### src/rtl/cpu_pkg.sv
// Shared CPU definitions: PC controller state encoding, default reset vector,
// and the branch/jump opcodes used by decode and the branch evaluator.
package cpu_pkg;

  typedef enum logic [1:0] {
    BOOT = 2'd0,
    SEQ  = 2'd1,
    SLOT = 2'd2
  } pc_state_t;

  localparam logic [31:0] DEFAULT_RESET_VECTOR = 32'h0000_0000;

  // Conditional branches: REGIMM (bltz/bgez...) plus the 0001xx group
  localparam logic [5:0] OP_REGIMM = 6'b000001;
  localparam logic [5:0] OP_BEQ    = 6'b000100;
  localparam logic [5:0] OP_BNE    = 6'b000101;
  localparam logic [5:0] OP_BLEZ   = 6'b000110;
  localparam logic [5:0] OP_BGTZ   = 6'b000111;
  localparam logic [5:0] OP_J      = 6'b000010;
  localparam logic [5:0] OP_JAL    = 6'b000011;

endpackage

### src/rtl/branch_target_calc.sv
// Combinational target generation: PC-relative branch target and the
// region-preserving j/jal concatenation, both relative to pc+4.
module branch_target_calc (
  input  logic [31:0] pc_plus4,
  input  logic [15:0] imm16,
  input  logic [25:0] target26,
  output logic [31:0] branch_target,
  output logic [31:0] jump_target
);

  logic signed [31:0] offset;

  // Word offset: sign-extend then scale by 4; the add wraps modulo 2^32
  assign offset        = {{14{imm16[15]}}, imm16, 2'b00};
  assign branch_target = pc_plus4 + $unsigned(offset);
  assign jump_target   = {pc_plus4[31:28], target26, 2'b00};

endmodule

### src/rtl/pc_ctrl.sv
// Program-counter control stage: holds the PC and applies redirects.
// Build option PC_DELAY_SLOT_EN: redirects land after one delay-slot instruction.
module pc_ctrl
  import cpu_pkg::*;
#(
  parameter logic [31:0] RESET_VECTOR = DEFAULT_RESET_VECTOR,
  parameter int          CNT_W        = 16
) (
  input  logic             clk,
  input  logic             rst_n,
  input  logic             stall,
  input  logic             is_branch,
  input  logic             taken,
  input  logic             is_jump,
  input  logic             is_jr,
  input  logic [15:0]      imm16,
  input  logic [25:0]      target26,
  input  logic [31:0]      jr_addr,
  output logic [31:0]      pc,
  output logic [31:0]      pc_plus4,
  output logic             inst_valid,
  output logic             flush,
  output logic             addr_err,
  output logic [CNT_W-1:0] redirect_cnt
);

  localparam logic [1:0] S_BOOT = BOOT;
  localparam logic [1:0] S_SEQ  = SEQ;
`ifdef PC_DELAY_SLOT_EN
  localparam logic [1:0] S_SLOT = SLOT;
`endif

  logic [1:0]  state;
  logic [31:0] branch_target;
  logic [31:0] jump_target;
  logic [31:0] redirect_target;
  logic        redirect_req;
  logic        jr_misalign;

  assign pc_plus4 = pc + 32'd4;

  branch_target_calc u_target (
    .pc_plus4      (pc_plus4),
    .imm16         (imm16),
    .target26      (target26),
    .branch_target (branch_target),
    .jump_target   (jump_target)
  );

  // Priority jr > jump > taken branch
  assign redirect_req    = is_jr | is_jump | (is_branch & taken);
  assign jr_misalign     = is_jr & (|jr_addr[1:0]);
  assign redirect_target = is_jr   ? {jr_addr[31:2], 2'b00} :
                           is_jump ? jump_target : branch_target;

`ifdef PC_DELAY_SLOT_EN
  logic [31:0] slot_target;

  assign flush = 1'b0;
`endif

  always_ff @(posedge clk or negedge rst_n) begin
    if (!rst_n) begin
      pc           <= RESET_VECTOR;
      state        <= S_BOOT;
      inst_valid   <= 1'b0;
      addr_err     <= 1'b0;
      redirect_cnt <= '0;
`ifdef PC_DELAY_SLOT_EN
      slot_target  <= '0;
`endif
    end else if (stall) begin
      addr_err <= 1'b0;
    end else begin
      addr_err <= 1'b0;
      case (state)
        S_BOOT: begin
          state      <= S_SEQ;
          inst_valid <= 1'b1;
        end
`ifdef PC_DELAY_SLOT_EN
        S_SLOT: begin
          pc    <= slot_target;
          state <= S_SEQ;
        end
`endif
        default: begin
          if (redirect_req) begin
            redirect_cnt <= redirect_cnt + CNT_W'(1);
            addr_err     <= jr_misalign;
`ifdef PC_DELAY_SLOT_EN
            pc           <= pc_plus4;
            slot_target  <= redirect_target;
            state        <= S_SLOT;
`else
            pc           <= redirect_target;
`endif
          end else begin
            pc <= pc_plus4;
          end
        end
      endcase
    end
  end

`ifndef PC_DELAY_SLOT_EN
  // Squash marker for the first instruction after an immediate redirect; holds through stalls
  always_ff @(posedge clk or negedge rst_n) begin
    if (!rst_n) begin
      flush <= 1'b0;
    end else if (!stall) begin
      flush <= (state == S_SEQ) && redirect_req;
    end
  end
`endif

endmodule

### config.mk
export PLATFORM = asap7
export DESIGN_NAME = pc_ctrl
export DESIGN_NICKNAME = d
export VERILOG_FILES = /design/src/rtl/cpu_pkg.sv /design/src/rtl/branch_target_calc.sv /design/src/rtl/pc_ctrl.sv
export SDC_FILE = /design/constraint.sdc
export NUM_CORES = 1
export LEC_CHECK = 0
export BUFFER_PORTS_ARGS = -buffer_cell BUFx2_ASAP7_75t_R
export CORE_UTILIZATION = 25
export CORNER = BC
export DETAILED_ROUTE_END_ITERATION = 8
export GPL_TIMING_DRIVEN = 0
export REMOVE_ABC_BUFFERS = 1
export SETUP_SLACK_MARGIN = 10.0
export SLEW_MARGIN = 5
export SYNTH_ARGS = -nofsm -noshare
export SYNTH_HDL_FRONTEND = slang
export SYNTH_SLANG_ARGS = --single-unit
### constraint.sdc
# times in ps, capacitances in fF
create_clock -name clk -period 750 [get_ports clk]
set_input_delay 37.5 -clock clk [delete_from_list [all_inputs] [get_ports clk]]
set_output_delay 37.5 -clock clk [all_outputs]
set_load 1 [all_outputs]
==> results of run 1 <==
## registers in the layout, indices dropped and copies added (netlist names)
register      count
pc               30
redirect_cnt     16
addr_err          1
flush             1
inst_valid        1
## routing by layer
layer  global-route usage, %  part of all wire (%)
M5                      1.67                   3.3
M4                      2.31                    10
M3                      13.7                    45
M7                         0                     0
M2                      18.0                    41
M6                         0                     0
## synth_stat cells (11+ instances only)
library cell,n
OAI21x1,28
AO21x1,63
AND2x2,36
OR3x1,41
AND3x1,21
XNOR2x2,68
OA21x2,45
OA211x2,37
OR2x2,31
OR4x1,18
BUFx2,42
INVx1,81
AO221x1,11
NAND2x1,39
NOR2x1,25
DFFASRHQNx1,49
AOI21x1,13
## area by class of cell
class / instances / share of cell area [%]
clock buffers: 6 / 0.542
clock inverters: 2 / 0.163
inverters: 89 / 3.76
multi-input cells: 576 / 61.4
flip-flops and latches: 49 / 17.3
well taps: 142 / 3.85
tie cells: 53 / 2.16
repair buffers: 160 / 10.8
## worst max path at each step
stage                              end  slack (ps)         startpoint  depth (start not counted)
floorplan           pc[31]$_DFFE_PN0P_         291  pc[2]$_DFFE_PN0P_                         12
global placement    pc[31]$_DFFE_PN0P_         254  pc[2]$_DFFE_PN0P_                         12
detailed placement  pc[31]$_DFFE_PN0P_         253  pc[2]$_DFFE_PN0P_                         12
CTS                 pc[31]$_DFFE_PN0P_         250  pc[2]$_DFFE_PN0P_                         12
global route        pc[31]$_DFFE_PN0P_         231  pc[2]$_DFFE_PN0P_                         12
finish              pc[31]$_DFFE_PN0P_         244  pc[2]$_DFFE_PN0P_                         12
## worst register-to-register path, stage by stage, from the launching register on
cell and delay, ps:
DFFASRHQNx1 70, OR5x1 100, OR4x2 79, OR4x1 56, OA21x2 30, OR2x2 20
OR4x1 27, OA21x2 18, AO21x1 19, XNOR2x1 15, OR3x1 26, XOR2x1 20
AOI221x1 12
## power by group
group	switching, mW	total (mW)	internal [mW]
registers	0.0325	0.147	0.114
logic	0.161	0.354	0.192
clock network	0.0385	0.0584	0.0198
## kinds of logic after synthesis
group	Yosys count	share of synthesized area [%]
compound gates	242	30.7
simple gates	242	24.6
buf+inv	139	8.66
xor+xnor	84	14.7
flops	49	20.0
fa+ha+maj	8	1.29
other cells	2	0.0943
## through the flow
step,cell area (sq um),setup slack (ps)
5_1_grt,108,231
3_5_place_dp,107,253
2_1_floorplan,91.0,291
3_3_place_gp,107,254
6_report,108,244
4_1_cts,108,250
==> impl_results.md, run 1 <==
* # port buffers at roughly 160
* Nets at between 1k and 1.5k
* TritonCTS Buffers at 5
* Crit Path Class: flip-flop to flip-flop
* Slowest cell on crit path: OR5x1
* Worst IR Drop VDD at between 1000 and 1500 uV
* Area occupied by multi-input gates at between 60 and 70 sq um
* Startpoint types: flip-flop
* Placed Cells incl. Taps at about 1.1k
* Hold-fix buffers, CTS at 1
* Register area at 18.6 sq um
* Reg2Reg Depth at 12
* Grt ovf at 0
* Area Overhead vs Synth at 16.0%
* Worst-skew pair later-pin latency at 47 ps
* RR Endpoint: pc[31]$_DFFE_PN0P_
* RSZ-0062 raised after global routing: no
* Drt first pass iters at 4
* Setup_tns at 0 ps
* Post-Syn Instances at 766
* CTS root buf: BUFx4
* DR DRC count at 0
* Distinct cells, synth at 52
* Drt wl/cell at between 2 and 3 um
* Non-Filler Instances at around 1.1k
* Vias post-DR at 8,024
* Commonest cells after routing, fill and taps aside: BUFx2, INVx1, XNOR2x2, AO21x1
* M3 WL at 1.26 mm
* Number of fillers in the final layout at about 1.7k
* Worst Tran Pin Value at 199 ps
* Die height at around 21 um
* Wire length on M4 at 294 um
* Top delay family on crit path: simple AND/OR/NAND/NOR gates
* Seq/Total Area, Yosys at 20.0%
* Tot GR Track Use at 7.31%
* Antenna viol nets, final at 0
* Worst rel slew slack at ~38%
* Pwr/cell area at about 5200 mW/mm^2
* Status: completed
* Core area at about 370 sq um
* Share of cells above drive strength 1 at a little under half
* Worst Hold Path EP: inst_valid$_DFFE_PN0P_
* Critical path fanouts, max at 25
* Max Cap Viol at 0
* H-tree level count at 2
* Max-slew violations at 0
* Fmax at 1980 MHz
* Crit. End Element: flip-flop
* Post-CTS Resized at 0
* Most used DFF post-synth: DFFASRHQNx1
* Worst R2R Start: pc[2]$_DFFE_PN0P_
* Setup Skew at between 4 and 5 ps
* Share of Yosys cell area claimed by the top area cell type at between 20% and 30%
* WHS Path Cells at 3
* TritonCTS clock tree: done
* DIE AREA at ~450 sq um
* Most common cell after layout, fill and taps aside: BUFx2
* Cells along the critical path: OR5x1, OR4x2, OR4x1, OA21x2, OR2x2, OR4x1, OA21x2, AO21x1, XNOR2x1, OR3x1, XOR2x1, AOI221x1
* Global-route wire length before repair at between 4 and 5 mm
* Largest net degree at the start of global routing at 50
* Post-synth top area cell: DFFASRHQNx1
* Finish-stage setup viols at 0
* Final Hold Viols at 0
* Routed WL at around 2.8 mm
* Top cells by area, synth: DFFASRHQNx1, XNOR2x2, AO21x1, OA21x2, OA211x2
* Total power at roughly 560 uW
* DR iter-0 viols at 201
* Final Core Density at approximately 29%
* Row Count at 71
* Syn_area_per_cell at around 0.12 sq um
* DRT M2 WL at between 1 and 1.5 mm
* Post-CTS setup repair buffer count at 0
* Routability cong. at about 0.56
* CP bufs+invs at 0
* Via count of the first global-routing pass at between 7k and 8k
* CTS max path bufs at 2
* Post-synth ARST share at 100%
* Period utilization at roughly 67%
* Antenna Cells at 0
* Lkg Pwr at between 60 and 70 nW
* Worst Hold Class: input pin to flip-flop
* Worst hold slack at about 7.5 ps
* Arr. time, crit path at 539 ps
* Yosys reg bits at roughly 50
* Required time of the critical path at roughly 800 ps
* Ports at roughly 160
* YS warnings at 1
* Clock Sink Count at 49
* Effective utilization at floorplan at 25.2%
* Mapped Area at roughly 90 sq um
* Final worst path period need at ~510 ps
* Slowest stage delay, CP at 99 ps
* Die W at 21.3 um
* Clk slew on worst S/H paths at 23 ps
* DR vias/cell at 7.45
* DP Wirelength at 2.10 mm
* Min-delay src: stall
* Flop2flop setup slack at 244 ps
(Power assumes the default switching activity.)
==> run 2, diff against run 1 <==
==> constraint.sdc (replaced) <==
# times in ps, capacitances in fF
create_clock -name clk -period 426 [get_ports clk]
set_input_delay 21.3 -clock clk [delete_from_list [all_inputs] [get_ports clk]]
set_output_delay 21.3 -clock clk [all_outputs]
set_load 1 [all_outputs]
==> run 2 against run 1 <==
Compared with the run above: via count increased by 0.31%; fmax increased by 23%; sequential share of layout area decreased by 0.38 points; largest cell class unchanged; highest routed layer unchanged.
==> impl_results.md, run 2 (synthesized netlist as in run 1, its figures left out) <==
* Status: completed
* Finish-stage setup viols at 0 (unchanged)
* Drt first pass iters at 4 (unchanged)
* DR DRC count at 0 (unchanged)
* TritonCTS Buffers at 5 (unchanged)
* Setup ws final at 13.5 ps (-231 ps)
* Number of fillers in the final layout at 1,753 (+0.46%)
* Lkg Pwr at 63.6 nW (+3.5%)
* DIE AREA at 452 sq um (unchanged)
* Largest net degree at the start of global routing at 50 (unchanged)
* Antenna Cells at 0 (unchanged)
* Max-slew violations at 0 (unchanged)
* Worst R2R Start: pc[2]$_DFFE_PN0P_
* Tot GR Track Use at 7.51% (+0.20 points)
* Pwr/cell area at 9160 mW/mm^2 (+76%)
* Setup_tns at 0 ps (unchanged)
* Commonest cells after routing, fill and taps aside: BUFx2, INVx1, XNOR2x2, AO21x1
* DR iter-0 viols at 193 (-4.0%)
* Via count of the first global-routing pass at 7,370 (+2.3%)
* Area occupied by multi-input gates at 66.3 sq um (+0.38%)
* End of the critical path: pc[21]$_DFFE_PN0P_
* Die height at 21.3 um (unchanged)
* Routed WL at 2.88 mm (+2.7%)
* Drt wl/cell at 2.61 um (+0.25%)
* Crit. End Element: flip-flop
* Final worst path period need at 412 ps (-93.0 ps)
* Max reg flops at 30 (unchanged)
* Crit Path Class: flip-flop to flip-flop
* Nets at 1,043 (+2.6%)
* Die W at 21.3 um (unchanged)
* Worst Tran Pin Value at 202 ps (+2.77 ps)
* Vias post-DR at 8,049 (+0.31%)
* CP startpoint: pc[2]$_DFFE_PN0P_
* DP Worst Slack at -71.4 ps (-324 ps)
* Final Hold Viols at 0 (unchanged)
* Clk slew on worst S/H paths at 24 ps (about the same)
* RSZ-0062 raised after global routing: yes
* Worst IR Drop VDD at 2130 uV (+80%)
* Required time of the critical path at 471 ps (-312 ps)
* Final Core Density at 29.8% (+0.66 points)
* Routability cong. at 0.557 (unchanged)
* Worst rel slew slack at 36.8% (-0.87 points)
* H-tree level count at 2 (unchanged)
* Biggest register: pc
* Clock Sink Count at 49 (unchanged)
* Critical path fanouts, max at 5 (-80%)
* Row Count at 71 (unchanged)
* Top flop regs: pc x30, redirect_cnt x16
* Fmax at 2420 MHz (+23%)
* Setup Skew at 4.09 ps (-0.606 ps)
* Max Cap Viol at 0 (unchanged)
* Core area at 369 sq um (unchanged)
* Antenna viol nets, final at 0 (unchanged)
* Period utilization at 96.8% (+29 points)
* Grt ovf at 0 (unchanged)
* TritonCTS clock tree: done
* Worst hold slack at 0.730 ps (-6.80 ps)
* Register area at 18.6 sq um (unchanged)
* CTS max path bufs at 2 (unchanged)
* RR Endpoint: pc[21]$_DFFE_PN0P_
* Startpoint types: flip-flop
* Share of cells above drive strength 1 at 48.6% (+1.6 points)
* Reg2Reg Depth at 15 (+3)
* Area Overhead vs Synth at 18.6%
* Total power at 1.01 mW (+80%)
* Global-route wire length before repair at 4.24 mm (+2.4%)
* Flop2flop setup slack at 14 ps (-231 ps)
* Worst Hold Class: input pin to asynchronous set/reset pin
* DR vias/cell at 7.30 (-2.1%)
* Effective utilization at floorplan at 25.2% (unchanged)
* Most common cell after layout, fill and taps aside: BUFx2
* CTS root buf: BUFx4
* DP Wirelength at 2.10 mm (unchanged)
* Arr. time, crit path at 457 ps (-81 ps)
* Ports at 164 (unchanged)
* # port buffers at 159 (unchanged)
* Worst-skew pair later-pin latency at 47 ps (about the same)
-- run 2: how the worst min path moves through the flow --
stage | from | end | cells after the start
finish | rst_n | redirect_cnt[15]$_DFFE_PN0P_ | 1
global route | jr_addr[21] | pc[21]$_DFFE_PN0P_ | 3
CTS | jr_addr[21] | pc[21]$_DFFE_PN0P_ | 3
detailed placement | stall | inst_valid$_DFFE_PN0P_ | 2
global placement | stall | inst_valid$_DFFE_PN0P_ | 2
floorplan | rst_n | addr_err$_DFF_PN0_ | 0
-- run 2: per-stage QoR --
step           cells  cell area, sq um
2_1_floorplan    767              91.0
3_3_place_gp    1068               107
3_5_place_dp    1068               107
4_1_cts         1098               109
5_1_grt         1103               110
6_report        1103               110
-- run 2: timing repair --
action	CTS	global route
hold endpoints to repair	5	0
endpoints found under the setup margin	27	6
resized for setup	2	3
gates cloned	1	0
hold buffers	6	0
pin swaps	6	2
setup buffers	15	5
-- run 2: worst max-delay path, stage by stage (launching register included) --
cell         delay (ps)
DFFASRHQNx1          54
BUFx3                21
NOR2x1               16
XNOR2x2              32
FAx1                 28
AOI221x1             19
AO221x1              29
AND4x1               18
AO211x2              23
AO21x2               23
AO222x2              39
XNOR2x2              24
NAND2x1               5
OA211x2              30
AO21x1               17
AO222x2              29
-- run 2: routing by layer --
layer	part of all wire (%)	routed length, um	vias up	global-route usage, %
M1	-	-	2997	-
M2	40	1150	4445	18.0
M3	46	1320	537	14.4
M4	11	321	70	2.62
M5	3.1	88	0	1.61
M6	0	0	0	0
M7	0	0	-	0
-- run 2: layout make-up --
class                   count  area share (%)
well taps                 142            3.77
repair buffers            185            12.6
multi-input cells         577            60.3
tie cells                  53            2.11
clock inverters             2           0.159
flip-flops and latches     49            16.9
clock buffers               6           0.530
inverters                  89            3.67
-- run 2: power by group --
| part | internal [mW] | switching, mW |
|---|---|---|
| Clock | 0.0349 | 0.0677 |
| Combinational | 0.356 | 0.298 |
| Sequential | 0.201 | 0.0500 |
==> run 3, diff against run 2 <==
==> constraint.sdc (replaced) <==
# times in ps, capacitances in fF
create_clock -name clk -period 488 [get_ports clk]
set_input_delay 24.4 -clock clk [delete_from_list [all_inputs] [get_ports clk]]
set_output_delay 24.4 -clock clk [all_outputs]
set_load 1 [all_outputs]
==> run 3 against run 2 <==
Compared with the run above: hold slack improved by 2.6 ps; cell area decreased by 1.8%; sequential share of layout area increased by 0.31 points; clock skew increased by 0.24 ps; critical path depth decreased by 3; critical path type unchanged.
==> impl_results.md, run 3 (synthesized netlist as in run 1, its figures left out) <==
* Post-CTS setup repair buffer count at 0 (-15)
* Final Hold Viols at 0 (unchanged)
* Drt first pass iters at 4 (unchanged)
* Fmax at 2190 MHz (-9.8%)
* Lkg Pwr at 61.7 nW (-2.9%)
* Min-delay src: stall
* Tot GR Track Use at 7.33% (-0.18 points)
* DR DRC count at 0 (unchanged)
* Nets at 1,022 (-2.0%)
* RSZ-0062 raised after global routing: no
* Final worst path period need at 457 ps (+44.9 ps)
* TritonCTS clock tree: done
* Grt ovf at 0 (unchanged)
* Effective utilization at floorplan at 25.2% (unchanged)
* Top flop regs: pc x30, redirect_cnt x16
* Placed Cells incl. Taps at 1,068 (unchanged)
* Die height at 21.3 um (unchanged)
* Critical path fanouts, max at 13 (+8)
* Share of cells above drive strength 1 at 47.2% (-1.4 points)
* Worst Tran Pin Value at 202 ps (-0.650 ps)
* Routability cong. at 0.557 (unchanged)
* Worst-skew pair later-pin latency at 47 ps (about the same)
* M3 WL at 1.30 mm (-1.1%)
* DP Worst Slack at -9.37 ps (+62.0 ps)
* Worst R2R Start: pc[2]$_DFFE_PN0P_
* Biggest register: pc
* Max reg flops at 30 (unchanged)
* DP Wirelength at 2.10 mm (unchanged)
* Setup ws final at 30.6 ps (+17.1 ps)
* Via count of the first global-routing pass at 7,236 (-1.8%)
* Setup Skew at 4.33 ps (+0.238 ps)
* CTS max path bufs at 2 (unchanged)
* Die W at 21.3 um (unchanged)
* DRT M2 WL at 1.15 mm (-0.26%)
* Max Cap Viol at 0 (unchanged)
* Status: completed
* H-tree level count at 2 (unchanged)
* Row Count at 71 (unchanged)
* Crit Path Class: flip-flop to flip-flop
* Period utilization at 93.7% (-3.1 points)
* Core area at 369 sq um (unchanged)
* Worst rel slew slack at 37.0% (+0.20 points)
* Area Overhead vs Synth at 16.4%
* Required time of the critical path at 521 ps (+51 ps)
* Most common cell after layout, fill and taps aside: BUFx2
* Commonest cells after routing, fill and taps aside: BUFx2, INVx1, XNOR2x2, AO21x1
* Non-Filler Instances at 1,082 (-1.9%)
* Worst IR Drop VDD at 1840 uV (-13%)
* Antenna Cells at 0 (unchanged)
* Max-slew violations at 0 (unchanged)
* Setup_tns at 0 ps (unchanged)
* DR iter-0 viols at 208 (+7.8%)
* Wire length on M4 at 308 um (-4.0%)
* Startpoint types: flip-flop
* Worst Hold Class: input pin to flip-flop
* Clock Sink Count at 49 (unchanged)
* Vias post-DR at 8,067 (+0.22%)
* Crit. End Element: flip-flop
* Drt wl/cell at 2.63 um (+0.81%)
* Number of fillers in the final layout at 1,745 (-0.46%)
* TritonCTS Buffers at 5 (unchanged)
* Largest net degree at the start of global routing at 50 (unchanged)
* DIE AREA at 452 sq um (unchanged)
* DR vias/cell at 7.46 (+2.2%)
* Arr. time, crit path at 491 ps (+34 ps)
* CP startpoint: pc[2]$_DFFE_PN0P_
* Final Core Density at 29.3% (-0.54 points)
* Clk slew on worst S/H paths at 23 ps (about the same)
* Finish-stage setup viols at 0 (unchanged)
* Ports at 164 (unchanged)
* CTS root buf: BUFx4
* Global-route wire length before repair at 4.15 mm (-2.1%)
* Routed WL at 2.85 mm (-1.1%)
* Pwr/cell area at 7980 mW/mm^2 (-13%)
* Antenna viol nets, final at 0 (unchanged)
* # port buffers at 159 (unchanged)
==> run 3: changes by cell type in the layout (fill, tap and decap cells not counted), sizes merged <==
cell	change
BUF	-21
==> run 3: worst paths after layout <==
kind / endpoint / slack [ps] / cells after the start
hold / removal: flush$_DFFE_PN0N_ / 3 / 3
setup / recovery: pc[31]$_DFFE_PN0P_ / 31 / 12
hold reg to reg: inst_valid$_DFFE_PN0P_ / 44 / 1
max in group asynchronous: pc[6]$_DFFE_PN0P_ / 441 / 1
min in group asynchronous: redirect_cnt[15]$_DFFE_PN0P_ / 4 / 1
setup reg to reg: pc[31]$_DFFE_PN0P_ / 31 / 12
==> run 3: power breakdown <==
group	switching, mW	total (mW)	leakage, nW	internal (mW)
Combinational	0.248	0.545	55.3	0.296
Sequential	0.0513	0.227	5.84	0.175
Clock	0.0597	0.0901	0.554	0.0305
Total	0.359	0.861	61.7	0.502
==> run 3: routing by layer <==
metal / up-vias / GRT usage, % / part of all wire, %
M7: - / 0 / 0
M6: 0 / 0 / 0
M5: 0 / 1.61 / 3.1
M4: 73 / 2.29 / 11
M3: 560 / 13.8 / 46
M2: 4479 / 18.1 / 40
M1: 2955 / - / -
==> run 3: area by class of cell <==
cell class / count / area, sq um / share of cell area (%)
repair buffers: 164 / 12.0 / 11.1
multi-input cells: 577 / 66.2 / 61.3
clock inverters: 2 / 0.175 / 0.162
well taps: 142 / 4.14 / 3.84
inverters: 89 / 4.04 / 3.74
clock buffers: 6 / 0.583 / 0.540
flip-flops and latches: 49 / 18.6 / 17.2
tie cells: 53 / 2.32 / 2.15
==> run 3: per-stage QoR <==
stage	instance area, sq um	hold WS, ps	power [mW]
after global routing	108	0.129	0.896
after detailed placement	107	33.9	0.773
final	108	3.35	0.861
after floorplan	91.0	7.50	0.641
after global placement	107	33.8	0.771
after CTS	108	1.04	0.864
==> run 3: critical path, cell delays in order, from the launching register on <==
cell and delay [ps]:
DFFASRHQNx1 74, OR5x2 68, OR4x2 50, OR4x1 54
OA21x2 28, OR2x2 20, OR4x1 27, OA21x2 18
AO21x1 19, XNOR2x1 15, OR3x1 26, XOR2x1 20
AOI221x1 12
==> run 3: timing repair <==
action,in CTS,in global routing
hold buffers,5,0
endpoints found under the setup margin,6,3
pin swaps,0,1
resized for setup,1,0
endpoints found under the hold margin,4,0
cloned,0,1
